<file path="src/rtl/uart_pkg.sv">
// Shared UART definitions: transmitter state encoding and legal frame settings.
package uart_pkg;

   typedef enum logic [2:0] {
      ST_IDLE,
      ST_START,
      ST_DATA,
      ST_PARITY,
      ST_STOP
   } tx_state_t;

   localparam int STOP_BITS_MIN = 1;
   localparam int STOP_BITS_MAX = 2;

   function automatic logic stop_bits_legal(input int n);
      return (n >= STOP_BITS_MIN) && (n <= STOP_BITS_MAX);
   endfunction

endpackage

</file>
<file path="src/rtl/uart_tx_fsm.sv">
// Frame sequencer for the UART transmitter: state register plus next-state decode.
module uart_tx_fsm
   import uart_pkg::*;
(
   input  logic      CLK,
   input  logic      RESET_N,
   input  logic      hold_full,
   input  logic      bit_end,
   input  logic      data_last,
   input  logic      stop_last,
   input  logic      par_en,
   output tx_state_t state,
   output tx_state_t next_state
);

   // Every transition except IDLE->START happens only at the end of a bit period.
   always_comb begin
      next_state = state;
      case (state)
         ST_IDLE:   if (hold_full) next_state = ST_START;
         ST_START:  if (bit_end) next_state = ST_DATA;
         ST_DATA:   if (bit_end && data_last) next_state = par_en ? ST_PARITY : ST_STOP;
         ST_PARITY: if (bit_end) next_state = ST_STOP;
         ST_STOP:   if (bit_end && stop_last) next_state = hold_full ? ST_START : ST_IDLE;
         default:   next_state = ST_IDLE;
      endcase
   end

   always_ff @(posedge CLK or negedge RESET_N) begin
      if (!RESET_N) state <= ST_IDLE;
      else          state <= next_state;
   end

endmodule

</file>
<file path="src/rtl/uart_tx.sv">
// UART transmitter: one-entry holding register, LSB-first shifter, optional parity,
// 1 or 2 stop bits, programmable bit time. TX is driven straight from a flop.
module uart_tx
   import uart_pkg::*;
#(
   parameter int STOP_BITS = 1
) (
   input  logic        CLK,
   input  logic        RESET_N,
   input  logic [15:0] BIT_TIME,
   input  logic        PARITY_EN,
   input  logic        PARITY_ODD,
   input  logic [7:0]  DATA,
   input  logic        EN,
   output logic        READY,
   output logic        IDLE,
   output logic        TX
);

   // Illegal STOP_BITS values fall back to a single stop bit.
   localparam logic [2:0] STOP_LAST = stop_bits_legal(STOP_BITS) ? 3'(STOP_BITS - 1) : 3'd0;

   tx_state_t   state, next_state;
   logic [15:0] bit_time_q, bit_cnt;
   logic [2:0]  data_cnt;
   logic [7:0]  hold_data, shift_q, shift_d;
   logic        hold_full, par_en_q, par_acc, par_d, tx_q, tx_d;
   logic        bit_end, load;

   assign bit_end = (bit_cnt == bit_time_q);
   assign load    = (next_state == ST_START) && (state != ST_START);

   uart_tx_fsm u_fsm (
      .CLK        (CLK),
      .RESET_N    (RESET_N),
      .hold_full  (hold_full),
      .bit_end    (bit_end),
      .data_last  (data_cnt == 3'd7),
      .stop_last  (data_cnt == STOP_LAST),
      .par_en     (par_en_q),
      .state      (state),
      .next_state (next_state)
   );

   // Parity accumulator is seeded with the odd/even select, then folds in each bit as it leaves.
   always_comb begin
      shift_d = shift_q;
      par_d   = par_acc;
      if (load) begin
         shift_d = hold_data;
         par_d   = PARITY_ODD;
      end else if (state == ST_DATA && bit_end) begin
         shift_d = shift_q >> 1;
         par_d   = par_acc ^ shift_q[0];
      end
   end

   // TX is registered from the upcoming state so the line changes on the transition edge.
   always_comb begin
      case (next_state)
         ST_START:  tx_d = 1'b0;
         ST_DATA:   tx_d = shift_d[0];
         ST_PARITY: tx_d = par_d;
         default:   tx_d = 1'b1;
      endcase
   end

   always_ff @(posedge CLK or negedge RESET_N) begin
      if (!RESET_N) begin
         tx_q       <= 1'b1;
         shift_q    <= '0;
         par_acc    <= 1'b0;
         hold_data  <= '0;
         hold_full  <= 1'b0;
         bit_time_q <= '0;
         par_en_q   <= 1'b0;
         bit_cnt    <= '0;
         data_cnt   <= '0;
      end else begin
         tx_q    <= tx_d;
         shift_q <= shift_d;
         par_acc <= par_d;

         if (load) begin
            bit_time_q <= BIT_TIME;
            par_en_q   <= PARITY_EN;
         end

         if (load)
            hold_full <= 1'b0;
         else if (EN && !hold_full) begin
            hold_full <= 1'b1;
            hold_data <= DATA;
         end

         bit_cnt <= (state == ST_IDLE || bit_end) ? 16'd0 : bit_cnt + 16'd1;

         // Shared between data bits and stop bits; cleared on every state change.
         if (next_state != state)
            data_cnt <= '0;
         else if (bit_end && (state == ST_DATA || state == ST_STOP))
            data_cnt <= data_cnt + 3'd1;
      end
   end

   assign READY = ~hold_full;
   assign IDLE  = (state == ST_IDLE) && !hold_full;
   assign TX    = tx_q;

endmodule

</file>
<file path="config.mk">
export PLATFORM = ihp-sg13g2
export DESIGN_NAME = uart_tx
export DESIGN_NICKNAME = d
export VERILOG_FILES = /design/src/rtl/uart_pkg.sv /design/src/rtl/uart_tx_fsm.sv /design/src/rtl/uart_tx.sv
export SDC_FILE = /design/constraint.sdc
export NUM_CORES = 1
export LEC_CHECK = 0
export BUFFER_PORTS_ARGS = -buffer_cell sg13g2_buf_4
export CAP_MARGIN = 20
export CORE_ASPECT_RATIO = 1.75
export CORE_UTILIZATION = 40
export DETAILED_ROUTE_END_ITERATION = 16
export GPL_TIMING_DRIVEN = 0
export MAX_ROUTING_LAYER = Metal4
export PLACE_DENSITY_LB_ADDON = 0.08
export SLEW_MARGIN = 0
export SYNTH_ARGS = -nofsm -noshare
export SYNTH_HDL_FRONTEND = slang
export SYNTH_SLANG_ARGS = --single-unit
</file>
<file path="constraint.sdc">
create_clock -name CLK -period 2.1 [get_ports CLK]
set_input_delay 0.21 -clock CLK [delete_from_list [all_inputs] [get_ports CLK]]
set_output_delay 0.21 -clock CLK [all_outputs]
set_load 0.02 [all_outputs]
</file>
==> impl_table.tex, run 1 <==
\begin{tabular}{lr}
\hline
Metric & Value \\
\hline
\multicolumn{2}{l}{\textbf{Timing}} \\
Setup TNS & 0 ns \\
Max-Slew Margin vs Limit & 89.80\% \\
Crit path setup slack, layout & 0.2530 ns \\
Worst clock skew & 0.004089 ns \\
Count of endpoints failing hold in the final timing report & 0 \\
Max-fanout violation count & 1 \\
Crit path time final & 1.847 ns \\
Worst hold-check slack & 0.1108 ns \\
Final setup violation count & 0 \\
Max Transition Viols Final & 0 \\
Setup repair after global routing missed its margin & false \\
Transition time at the pin with the least slew margin & 0.2558 ns \\
Final critical-path share of the clock period & 87.95\% \\
Maximum clock frequency & 541.4 MHz \\
\multicolumn{2}{l}{\textbf{Floorplan}} \\
Core area & 12520 um2 \\
Effective utilization at floorplan & 41.00\% \\
Chip width & 120.6 um \\
I/O pin cnt & 32 \\
Die area & 22300 um2 \\
Standard-cell rows & 39 \\
Num tapcells & 0 \\
Height of the die & 184.9 um \\
\multicolumn{2}{l}{\textbf{CTS}} \\
Clk buf depth & 2 \\
Clock buffers created by TritonCTS & 17 \\
CTS tree & built \\
H-tree level count & 4 \\
\# resized after CTS & 0 \\
Insertion delay of the later-clocked pin in the worst-skew pair & 0.29 ns \\
Number of buffers inserted by hold repair at cts & 0 \\
Clock transition at the registers of the reported paths & 0.03 ns \\
Total number of clock tree sinks & 58 \\
Clock root buffer & sg13g2\_buf\_8 \\
\multicolumn{2}{l}{\textbf{Power and ir drop}} \\
PwrDens & 566.3 nW/um2 \\
Static leakage & 426.1 nW \\
Peak supply drop & 4173 uV \\
\multicolumn{2}{l}{\textbf{Hold path}} \\
Min-delay worst type & input port to register \\
\multicolumn{2}{l}{\textbf{Synthesis}} \\
Count of mapped cells out of synthesis & 245 \\
Cell accounting for the most synthesized area & sg13g2\_dfrbpq\_1 \\
Synthesized flop and latch total & 58 \\
Synthesized Nets & 274 \\
Most used flip-flop cell after synthesis & sg13g2\_dfrbpq\_1 \\
Avg Cell Area, Syn & 20.96 um2 \\
Fraction of synthesized cell area taken by the top area cell type & 55.34\% \\
Total number of yosys warnings & 1 \\
Cell area after technology mapping & 5135 um2 \\
Seq/Total Area, Yosys & 55.34\% \\
Count of cell types in the netlist & 33 \\
Leading post-synthesis cells by cell area & sg13g2\_dfrbpq\_1, sg13g2\_mux2\_1, sg13g2\_xor2\_1, sg13g2\_nor2\_1, sg13g2\_o21ai\_1 \\
\multicolumn{2}{l}{\textbf{Placed design}} \\
Port Buffer Count & 31 \\
Global placer's final weighted congestion & 0.5590 \\
Post-detail-place hpwl & 6.291 mm \\
Worst slack at placement & 0.09582 ns \\
\multicolumn{2}{l}{\textbf{Detailed routing}} \\
DRC Markers & 0 \\
First-iteration detailed-routing DRC count & 59 \\
1st-pass router iterations & 4 \\
WL final & 8.302 mm \\
Post-DR wirelength/cell & 26.19 um \\
Total via count in the routed design & 1863 \\
Via count normalized by instance count & 5.877 \\
ANT nets after route & 0 \\
\multicolumn{2}{l}{\textbf{Layout}} \\
Post-layout nets & 342 \\
Synthesis-to-finish area growth & 26.68\% \\
Fillers & 709 \\
Most frequent standard cell in the layout excluding fill and tap cells & sg13g2\_dfrbpq\_1 \\
Commonest non-fill, non-tap cells in the layout & sg13g2\_dfrbpq\_1, sg13g2\_buf\_4, sg13g2\_xor2\_1, sg13g2\_mux2\_1, sg13g2\_nor2\_1 \\
Antenna diodes & 0 \\
Fraction of layout cells with a size suffix above 1 & 20.82\% \\
\multicolumn{2}{l}{\textbf{Global routing}} \\
Number of antenna violations at the first check in global routing & 0 \\
Overall Global Routing Usage & 7.847\% \\
Sum of overflow across all layers after global routing & 0 \\
Global-route wire length before repair & 13.20 mm \\
Largest net degree at the start of global routing & 17 \\
Via count of the first global-routing pass & 2018 \\
\multicolumn{2}{l}{\textbf{Worst setup path}} \\
Classification of the worst setup path & register to register \\
Critical Path Start Type & register \\
Worst EP arrival & 2.02 ns \\
Critical path endpoint category & register \\
Critical path peak fanout & 8 \\
Required time reported for the critical path endpoint & 2.27 ns \\
\multicolumn{2}{l}{\textbf{Status}} \\
Run status & complete, but fails checks \\
Violated checks & max-fanout violations \\
\multicolumn{2}{l}{\textbf{Job}} \\
Max\_cap viols & 0 \\
\hline
\end{tabular}
through the flow:
step / area [um2] / utilization [%] / total power (W) / std cells
floorplan: 5135 / - / 0.002035 / 245
global placement: 5585 / 44.59 / 0.002132 / 276
detailed placement: 5708 / 45.57 / 0.002141 / 293
CTS: 6490 / 51.82 / 0.003714 / 316
global route: 6505 / 51.93 / 0.003814 / 317
finish: 6505 / 51.93 / 0.003683 / 317
critical path, cell delays in order (launching register included):
cell             delay, ns
sg13g2_dfrbpq_1       0.22
sg13g2_xor2_1         0.14
sg13g2_nor4_2         0.20
sg13g2_nand4_1        0.15
sg13g2_buf_4          0.12
sg13g2_o21ai_1        0.15
sg13g2_and2_1         0.14
sg13g2_buf_8          0.10
sg13g2_buf_16         0.07
sg13g2_buf_1          0.22
sg13g2_mux2_1         0.22
cell families (layout without fill, tap and decap cells):
group	count (synthesis)	in the layout	share of synthesized area, %
buffers and inverters	22	94	5.124
AND/OR/NAND/NOR	70	70	13.32
XOR/XNOR	36	36	10.18
flip-flops	58	58	55.34
AO/OA/AOI/OAI	30	30	5.756
multiplexers	29	29	10.28
layer usage:
metal,GRT usage (%),vias to the layer above,wire length (um)
Metal3,8.026,23,3113
Metal5,-,-,0
Metal1,-,1027,-
Metal4,0,0,113
Metal2,15.47,813,5076
state kept, by name, summed over array words and instances, names as in the netlist:
register	flops
shift_q	8
par_acc	1
bit_time_q	16
hold_data	8
TX	1
u_fsm.state	3
par_en_q	1
bit_cnt	16
hold_full	1
data_cnt	3
timing repair:
action	in CTS	in global routing
endpoints found under the hold margin	0	0
setup buffers	0	1
setup endpoints to repair	0	15
synth_stat cells, types with 4 or more instances:
cell	number
sg13g2_nand3_1	7
sg13g2_o21ai_1	17
sg13g2_inv_1	12
sg13g2_xnor2_1	7
sg13g2_nor2_1	23
sg13g2_mux2_1	28
sg13g2_and2_1	5
sg13g2_a21oi_1	4
sg13g2_nor4_2	4
sg13g2_dfrbpq_1	58
sg13g2_nand2_1	9
sg13g2_a22oi_1	6
sg13g2_xor2_1	29
area by class of cell:
cell class	instances	area, um2	share of cell area, %
clock buffers	17	749.3	11.52
flip-flops and latches	58	2841	43.68
plain buffers	10	197.8	3.040
inverters	12	65.32	1.004
repair buffers	49	587.9	9.038
multi-input cells	165	2030	31.21
clock inverters	6	32.66	0.5021
power by group:
part	switching, W	internal [W]
clock network	0.000412	0.00114
registers	0.0000988	0.00174
logic	0.000111	0.000175
final timing paths:
| check | slack [ns] | cells after the start | endpoint | from |
|---|---|---|---|---|
| setup / recovery | 0.25 | 10 | bit_time_q[1] | bit_cnt[7] |
| hold / removal | 0.11 | 2 | par_en_q | PARITY_EN |
| setup reg to reg | 0.25 | 10 | bit_time_q[1] | bit_cnt[7] |
| hold reg to reg | 0.29 | 2 | shift_q[7] | hold_data[7] |
| max in group asynchronous | 1.23 | 4 | bit_time_q[3] | RESET_N |
| min in group asynchronous | 0.25 | 2 | shift_q[4] | RESET_N |
(Power assumes the default switching activity.)
==> run 2: changes to the inputs <==
Settings changed: CORE_ASPECT_RATIO 1.75 to 0.9, PLACE_DENSITY from default to 0.7, PLACE_DENSITY_LB_ADDON 0.08 to default.
==> run 2 against run 1 <==
  * The flow still finishes with violations (max-fanout violations)
  * Hold slack lost 0.041 ns
  * Total power shrank 18%
  * Clock power shrank 42%
  * Register-to-register slack gained 0.05 ns
  * Non-clock buffer count grew 1
  * Die area shrank 1.3%
  * Clock-buffer cell count is the same
  * Clock skew shrank 0.0027 ns
  * First-iteration DRC count grew 69%
  * Combinational power is essentially flat
  * Core utilization shrank 3.1 points
  * Design area shrank 5.4%
  * Critical path type unchanged
  * Largest power group unchanged
==> impl_table.tex, run 2 (same netlist as run 1, synthesis figures left out) <==
\begin{tabular}{lr}
\hline
Metric & Value \\
\hline
\multicolumn{2}{l}{\textbf{Status}} \\
Run status & complete, but fails checks \\
Violated checks & max-fanout violations \\
\multicolumn{2}{l}{\textbf{Timing}} \\
Worst clock skew & 0.001413 ns (-0.002676 ns) \\
Count of endpoints failing hold in the final timing report & 0 (unchanged) \\
Max-fanout violation count & 1 (unchanged) \\
Maximum clock frequency & 556.8 MHz (+2.8\%) \\
Max Transition Viols Final & 0 (unchanged) \\
Setup TNS & 0 ns (unchanged) \\
Crit path setup slack, layout & 0.3039 ns (+0.05097 ns) \\
Final critical-path share of the clock period & 85.53\% (-2.4 points) \\
Crit path time final & 1.796 ns (-0.05097 ns) \\
Setup repair after global routing missed its margin & false \\
Transition time at the pin with the least slew margin & 0.2620 ns (+0.006195 ns) \\
Final setup violation count & 0 (unchanged) \\
Max-Slew Margin vs Limit & 89.55\% (-0.25 points) \\
\multicolumn{2}{l}{\textbf{Worst setup path}} \\
Critical Path Start Type & register \\
Critical path peak fanout & 8 (unchanged) \\
Endpoint of the worst-slack reg-to-reg timing path & bit\_time\_q[6] \\
Critical path endpoint category & register \\
Internal reg-to-reg setup slack & 0.30 ns (+0.05 ns) \\
Crit path to & bit\_time\_q[6] \\
Worst EP arrival & 2.01 ns (about the same) \\
Critical Path, Cell by Cell & xor2\_1 -> nor4\_2 -> nand4\_1 -> buf\_4 -> o21ai\_1 -> and2\_1 -> buf\_8 -> buf\_16 -> buf\_1 -> mux2\_1 \\
Crit Reg-Reg Startpoint & bit\_cnt[9] \\
Required time reported for the critical path endpoint & 2.31 ns (+0.04 ns) \\
Count of cells along the worst register-to-register path & 10 (unchanged) \\
Crit path max-delay cell type & sg13g2\_buf\_1 \\
Classification of the worst setup path & register to register \\
Slowest cell delay on critical path & 0.23 ns (about the same) \\
Timing startpoint of the critical path & bit\_cnt[9] \\
\multicolumn{2}{l}{\textbf{Floorplan}} \\
Core area & 12600 um2 (+0.59\%) \\
Standard-cell rows & 28 (-28\%) \\
I/O pin cnt & 32 (unchanged) \\
Effective utilization at floorplan & 40.75\% (-0.24 points) \\
Height of the die & 142.5 um (-23\%) \\
Num tapcells & 0 (unchanged) \\
Chip width & 154.4 um (+28\%) \\
Die area & 22000 um2 (-1.3\%) \\
\multicolumn{2}{l}{\textbf{Detailed routing}} \\
Metal2 WL & 4.285 mm (-16\%) \\
1st-pass router iterations & 4 (unchanged) \\
DRC Markers & 0 (unchanged) \\
Total via count in the routed design & 1884 (+1.1\%) \\
ANT nets after route & 0 (unchanged) \\
Metal4 Wirelength & 91 um (-19\%) \\
Post-DR wirelength/cell & 24.19 um (-7.6\%) \\
Via count normalized by instance count & 5.925 (+0.81\%) \\
WL final & 7.694 mm (-7.3\%) \\
Amount of wire on Metal3 after detailed routing & 3.317 mm (+6.6\%) \\
First-iteration detailed-routing DRC count & 100 (+69\%) \\
\multicolumn{2}{l}{\textbf{CTS}} \\
Clock root buffer & sg13g2\_buf\_4 \\
H-tree level count & 4 (unchanged) \\
Number of buffers inserted by hold repair at cts & 0 (unchanged) \\
Total number of clock tree sinks & 58 (unchanged) \\
Clk buf depth & 2 (unchanged) \\
Insertion delay of the later-clocked pin in the worst-skew pair & 0.33 ns (+0.04 ns) \\
Post-CTS repair timing setup buffer count & 0 (unchanged) \\
CTS tree & built \\
Clock buffers created by TritonCTS & 17 (unchanged) \\
Clock transition at the registers of the reported paths & 0.03 ns (about the same) \\
\# resized after CTS & 0 (unchanged) \\
\multicolumn{2}{l}{\textbf{Placed design}} \\
Global placer's final weighted congestion & 0.5719 (+2.3\%) \\
Port Buffer Count & 31 (unchanged) \\
Worst slack at placement & 0.1117 ns (+0.01584 ns) \\
Post-detail-place hpwl & 5.656 mm (-10\%) \\
\multicolumn{2}{l}{\textbf{Power and ir drop}} \\
Peak supply drop & 4806 uV (+15\%) \\
Internal power consumption & 0.002495 W (-18\%) \\
Switching portion of total power & 17.43\% (+0.54 points) \\
Total Power Consumption & 0.003023 W (-18\%) \\
Power spent charging and discharging nets & 0.0005267 W (-15\%) \\
PwrDens & 491.1 nW/um2 (-13\%) \\
Power share of the clock group & 29.8\% (-13 points) \\
Logic gate share of total power & 9.6\% (+1.8 points) \\
Static leakage & 448.8 nW (+5.3\%) \\
Sequential fraction of design power & 60.6\% (+11 points) \\
\multicolumn{2}{l}{\textbf{Job}} \\
Max\_cap viols & 0 (unchanged) \\
\multicolumn{2}{l}{\textbf{Global routing}} \\
Global-route wire length before repair & 12.52 mm (-5.2\%) \\
Largest net degree at the start of global routing & 17 (unchanged) \\
Via count of the first global-routing pass & 2079 (+3.0\%) \\
Sum of overflow across all layers after global routing & 0 (unchanged) \\
Overall Global Routing Usage & 7.153\% (-0.69 points) \\
Number of antenna violations at the first check in global routing & 0 (unchanged) \\
\multicolumn{2}{l}{\textbf{Layout}} \\
Antenna diodes & 0 (unchanged) \\
Synthesis-to-finish area growth & 19.86\% \\
Footprint of the flip-flops and latches & 2841 um2 (unchanged) \\
Fillers & 700 (-1.3\%) \\
Top Registers & bit\_cnt: 16 flops, bit\_time\_q: 16 flops \\
Commonest non-fill, non-tap cells in the layout & sg13g2\_dfrbpq\_1, sg13g2\_buf\_4, sg13g2\_xor2\_1, sg13g2\_mux2\_1, sg13g2\_nor2\_1 \\
Fraction of layout cells with a size suffix above 1 & 20.75\% (-0.065 points) \\
Most frequent standard cell in the layout excluding fill and tap cells & sg13g2\_dfrbpq\_1 \\
Total area of multi-input combinational cells & 2030 um2 (unchanged) \\
Post-layout nets & 343 (+0.29\%) \\
\multicolumn{2}{l}{\textbf{Hold path}} \\
Min-delay worst type & input port to register \\
\hline
\end{tabular}
## run 2: cell types whose count changed in the layout (fill, tap and decap cells not counted)
cell           change
sg13g2_buf_1       +1
sg13g2_buf_16     -16
sg13g2_buf_4       +1
sg13g2_buf_8      +15
## run 2: critical path: cells and delay by family, from the launching register on
kind	cells	cell delay [ns]
AO/OA/AOI/OAI	1	0.15
flip-flops	1	0.21
multiplexers	1	0.22
AND/OR/NAND/NOR	3	0.45
buffers and inverters	4	0.52
XOR/XNOR	1	0.12
## run 2: metal layers
metal | GRT usage, % | vias up | part of all wire (%)
Metal1 | - | 1026 | -
Metal2 | 13.15 | 837 | 56
Metal3 | 8.010 | 21 | 43
Metal4 | 0 | 0 | 1.2
Metal5 | - | - | 0
## run 2: per-stage QoR
step / utilization [%] / hold slack (ns) / instance area (um2) / std cells
finish: 48.85 / 0.06956 / 6154 / 318
CTS: 48.68 / 0.05993 / 6133 / 316
detailed placement: 45.31 / 0.2815 / 5708 / 293
global route: 48.85 / 0.04503 / 6154 / 318
floorplan: - / 0.2621 / 5135 / 245
global placement: 44.33 / 0.2809 / 5585 / 276
## run 2: power by group through the flow
stage	Combinational [W]	Clock, W	Sequential [W]
detailed placement	0.000288	0	0.00185
global placement	0.000279	0	0.00185
global route	0.000324	0.000971	0.00185
finish	0.000289	0.000901	0.00183
floorplan	0.000211	0	0.00182
CTS	0.000293	0.000914	0.00184
## run 2: how the worst min path moves through the flow
| stage | startpoint | to | depth (start not counted) |
|---|---|---|---|
| 2_1_floorplan | hold_data[7] | shift_q[7] | 2 |
| 3_3_place_gp | hold_data[7] | shift_q[7] | 2 |
| 3_5_place_dp | hold_data[7] | shift_q[7] | 2 |
| 4_1_cts | BIT_TIME[5] | bit_time_q[5] | 2 |
| 5_1_grt | BIT_TIME[9] | bit_time_q[9] | 2 |
| 6_report | BIT_TIME[5] | bit_time_q[5] | 2 |
## run 2: area by class of cell
class	instances	area share (%)
timing repair buffer	50	9.670
clock buffer	17	6.368
buffer	10	3.213
multi-input combinational	165	32.99
inverter	12	1.061
sequential	58	46.17
clock inverter	6	0.5307
==> run 3: changes to the inputs <==
Settings changed: CELL_PAD_IN_SITES_DETAIL_PLACEMENT from default to 1, CELL_PAD_IN_SITES_GLOBAL_PLACEMENT from default to 1, CORE_UTILIZATION 40 to 30, PLACE_DENSITY 0.7 to 0.65.
==> run 3 against run 2 <==
  * The run still ends with max-fanout violations unresolved
  * Hold slack lost 0.0073 ns
  * Via count shrank 0.42%
  * Combinational power is essentially flat
  * Cell count is the same
  * Total power grew 0.27%
  * Clock-buffer cell count is the same
  * Global-route usage shrank 0.76 points
==> impl_table.tex, run 3 (same netlist as run 1, synthesis figures left out) <==
\begin{tabular}{lr}
\hline
Metric & Value \\
\hline
\multicolumn{2}{l}{\textbf{CTS}} \\
Insertion delay of the later-clocked pin in the worst-skew pair & 0.34 ns (about the same) \\
Clk buf depth & 2 (unchanged) \\
Total number of clock tree sinks & 58 (unchanged) \\
Clock buffers created by TritonCTS & 17 (unchanged) \\
CTS tree & built \\
Clock transition at the registers of the reported paths & 0.03 ns (about the same) \\
Clock root buffer & sg13g2\_buf\_4 \\
H-tree level count & 4 (unchanged) \\
Number of buffers inserted by hold repair at cts & 0 (unchanged) \\
\multicolumn{2}{l}{\textbf{Worst setup path}} \\
Critical Path Start Type & register \\
Slowest cell delay on critical path & 0.24 ns (about the same) \\
Bufs and invs on worst path & 4 (unchanged) \\
Classification of the worst setup path & register to register \\
Cell count along the critical path & 10 (unchanged) \\
Count of cells along the worst register-to-register path & 10 (unchanged) \\
Required time reported for the critical path endpoint & 2.31 ns (about the same) \\
Worst EP arrival & 2.08 ns (+0.07 ns) \\
Critical path peak fanout & 8 (unchanged) \\
Critical Path, Cell by Cell & xor2\_1 -> nor4\_2 -> nand4\_1 -> buf\_2 -> o21ai\_1 -> and2\_1 -> buf\_8 -> buf\_16 -> buf\_1 -> mux2\_1 \\
Critical path endpoint category & register \\
Delay-heaviest family, CP & buffers and inverters \\
Crit path max-delay cell type & sg13g2\_buf\_1 \\
\multicolumn{2}{l}{\textbf{Detailed routing}} \\
First-iteration detailed-routing DRC count & 83 (-17\%) \\
WL final & 8.477 mm (+10\%) \\
Via count normalized by instance count & 5.899 (-0.42\%) \\
Total via count in the routed design & 1876 (-0.42\%) \\
Post-DR wirelength/cell & 26.66 um (+10\%) \\
1st-pass router iterations & 4 (unchanged) \\
Metal2 WL & 4.220 mm (-1.5\%) \\
ANT nets after route & 0 (unchanged) \\
Amount of wire on Metal3 after detailed routing & 4.190 mm (+26\%) \\
DRC Markers & 0 (unchanged) \\
Metal4 Wirelength & 66 um (-27\%) \\
\multicolumn{2}{l}{\textbf{Global routing}} \\
Via count of the first global-routing pass & 2218 (+6.7\%) \\
Number of antenna violations at the first check in global routing & 0 (unchanged) \\
Global-route wire length before repair & 13.91 mm (+11\%) \\
Overall Global Routing Usage & 6.388\% (-0.76 points) \\
Largest net degree at the start of global routing & 17 (unchanged) \\
Sum of overflow across all layers after global routing & 0 (unchanged) \\
\multicolumn{2}{l}{\textbf{Placed design}} \\
Port Buffer Count & 31 (unchanged) \\
Post-detail-place hpwl & 6.301 mm (+11\%) \\
Worst slack at placement & 0.05483 ns (-0.05683 ns) \\
Cell Area, Placed & 5708 um2 (unchanged) \\
Global placer's final weighted congestion & 0.6047 (+5.7\%) \\
\multicolumn{2}{l}{\textbf{Power and ir drop}} \\
PwrDens & 492.9 nW/um2 (+0.36\%) \\
Peak supply drop & 6469 uV (+35\%) \\
Static leakage & 672.2 nW (+50\%) \\
\multicolumn{2}{l}{\textbf{Layout}} \\
Fraction of layout cells with a size suffix above 1 & 20.75\% (unchanged) \\
Synthesis-to-finish area growth & 19.75\% (about the same) \\
Most frequent standard cell in the layout excluding fill and tap cells & sg13g2\_dfrbpq\_1 \\
Top Registers & bit\_cnt: 16 flops, bit\_time\_q: 16 flops \\
Post-layout utilization of the core & 37.03\% (-12 points) \\
Post-layout nets & 343 (unchanged) \\
Layout Cell Area excl Fill & 6149 um2 (about the same) \\
Antenna diodes & 0 (unchanged) \\
Commonest non-fill, non-tap cells in the layout & sg13g2\_dfrbpq\_1, sg13g2\_buf\_4, sg13g2\_xor2\_1, sg13g2\_mux2\_1, sg13g2\_nor2\_1 \\
\multicolumn{2}{l}{\textbf{Floorplan}} \\
Height of the die & 159.1 um (+12\%) \\
Effective utilization at floorplan & 30.92\% (-9.8 points) \\
Chip width & 172.9 um (+12\%) \\
Num tapcells & 0 (unchanged) \\
Standard-cell rows & 32 (+14\%) \\
Core area & 16610 um2 (+32\%) \\
I/O pin cnt & 32 (unchanged) \\
Die area & 27510 um2 (+25\%) \\
\multicolumn{2}{l}{\textbf{Hold path}} \\
Min-delay worst type & input port to register \\
Worst Hold Depth & 2 (unchanged) \\
\multicolumn{2}{l}{\textbf{Timing}} \\
Worst hold-check slack & 0.06224 ns (-0.007317 ns) \\
Max-fanout violation count & 1 (unchanged) \\
Maximum clock frequency & 537.2 MHz (-3.5\%) \\
Setup TNS & 0 ns (unchanged) \\
Worst clock skew & 0.01109 ns (+0.009678 ns) \\
Count of endpoints failing hold in the final timing report & 0 (unchanged) \\
Crit path setup slack, layout & 0.2386 ns (-0.06531 ns) \\
Final critical-path share of the clock period & 88.64\% (+3.1 points) \\
Setup repair after global routing missed its margin & false \\
Crit path time final & 1.861 ns (+0.06531 ns) \\
Max-Slew Margin vs Limit & 88.84\% (-0.71 points) \\
Max Transition Viols Final & 0 (unchanged) \\
Transition time at the pin with the least slew margin & 0.2798 ns (+0.01787 ns) \\
Final setup violation count & 0 (unchanged) \\
\multicolumn{2}{l}{\textbf{Status}} \\
Violated checks & max-fanout violations \\
Run status & complete, but fails checks \\
\multicolumn{2}{l}{\textbf{Job}} \\
Max\_cap viols & 0 (unchanged) \\
\hline
\end{tabular}
## run 3: changes by cell type in the layout (fill, tap and decap cells not counted)
| cell | previous run | this run |
|---|---|---|
| sg13g2_buf_4 | 35 | 34 |
| sg13g2_buf_2 | 1 | 2 |
## run 3: worst reg2reg max path, delay by kind of cell, from the launching register on
| kind | cells | stage delay [ns] |
|---|---|---|
| muxes | 1 | 0.22 |
| xor gates and xnor gates | 1 | 0.14 |
| buffers and inverters | 4 | 0.53 |
| DFF | 1 | 0.23 |
| and+or+nand+nor | 3 | 0.43 |
| AOI/OAI and AO/OA | 1 | 0.19 |
## run 3: where the power goes
group | switching [W] | internal, W
registers | 0.0000989 | 0.00174
logic | 0.000114 | 0.000175
clock network | 0.000322 | 0.000582
## run 3: per-layer routing
layer / up-vias / share of wire, % / track usage, %
Metal1: 1019 / - / -
Metal2: 851 / 50 / 10.43
Metal3: 6 / 49 / 8.164
Metal4: 0 / 0.78 / 0
Metal5: - / 0 / -
## run 3: repair_timing
action	CTS	global route
endpoints found under the setup margin	0	8
setup buffers	0	2
gates resized for setup	0	0
## run 3: stage by stage
stage          power, W  std cells
2_1_floorplan  0.002035        245
3_3_place_gp   0.002130        276
3_5_place_dp   0.002142        293
4_1_cts        0.003063        316
5_1_grt        0.003180        318
6_report       0.003031        318
## run 3: path summary, 6_finish.rpt
| kind | from | end | slack [ns] |
|---|---|---|---|
| min in group asynchronous | RESET_N | bit_time_q[6] | 0.26 |
| worst min-delay path | BIT_TIME[9] | bit_time_q[9] | 0.06 |
| worst min register to register | hold_data[7] | shift_q[7] | 0.29 |
| worst max register to register | bit_cnt[7] | bit_time_q[5] | 0.24 |
| worst max-delay path | bit_cnt[7] | bit_time_q[5] | 0.24 |
| max in group asynchronous | RESET_N | bit_time_q[15] | 1.01 |
## run 3: area by class of cell
type,count,area [um2]
repair buffers,50,589.7
clock inverters,6,32.66
multi-input cells,165,2030
fillers,1102,10460
inverters,12,65.32
plain buffers,10,197.8
clock buffers,17,391.9
flip-flops and latches,58,2841
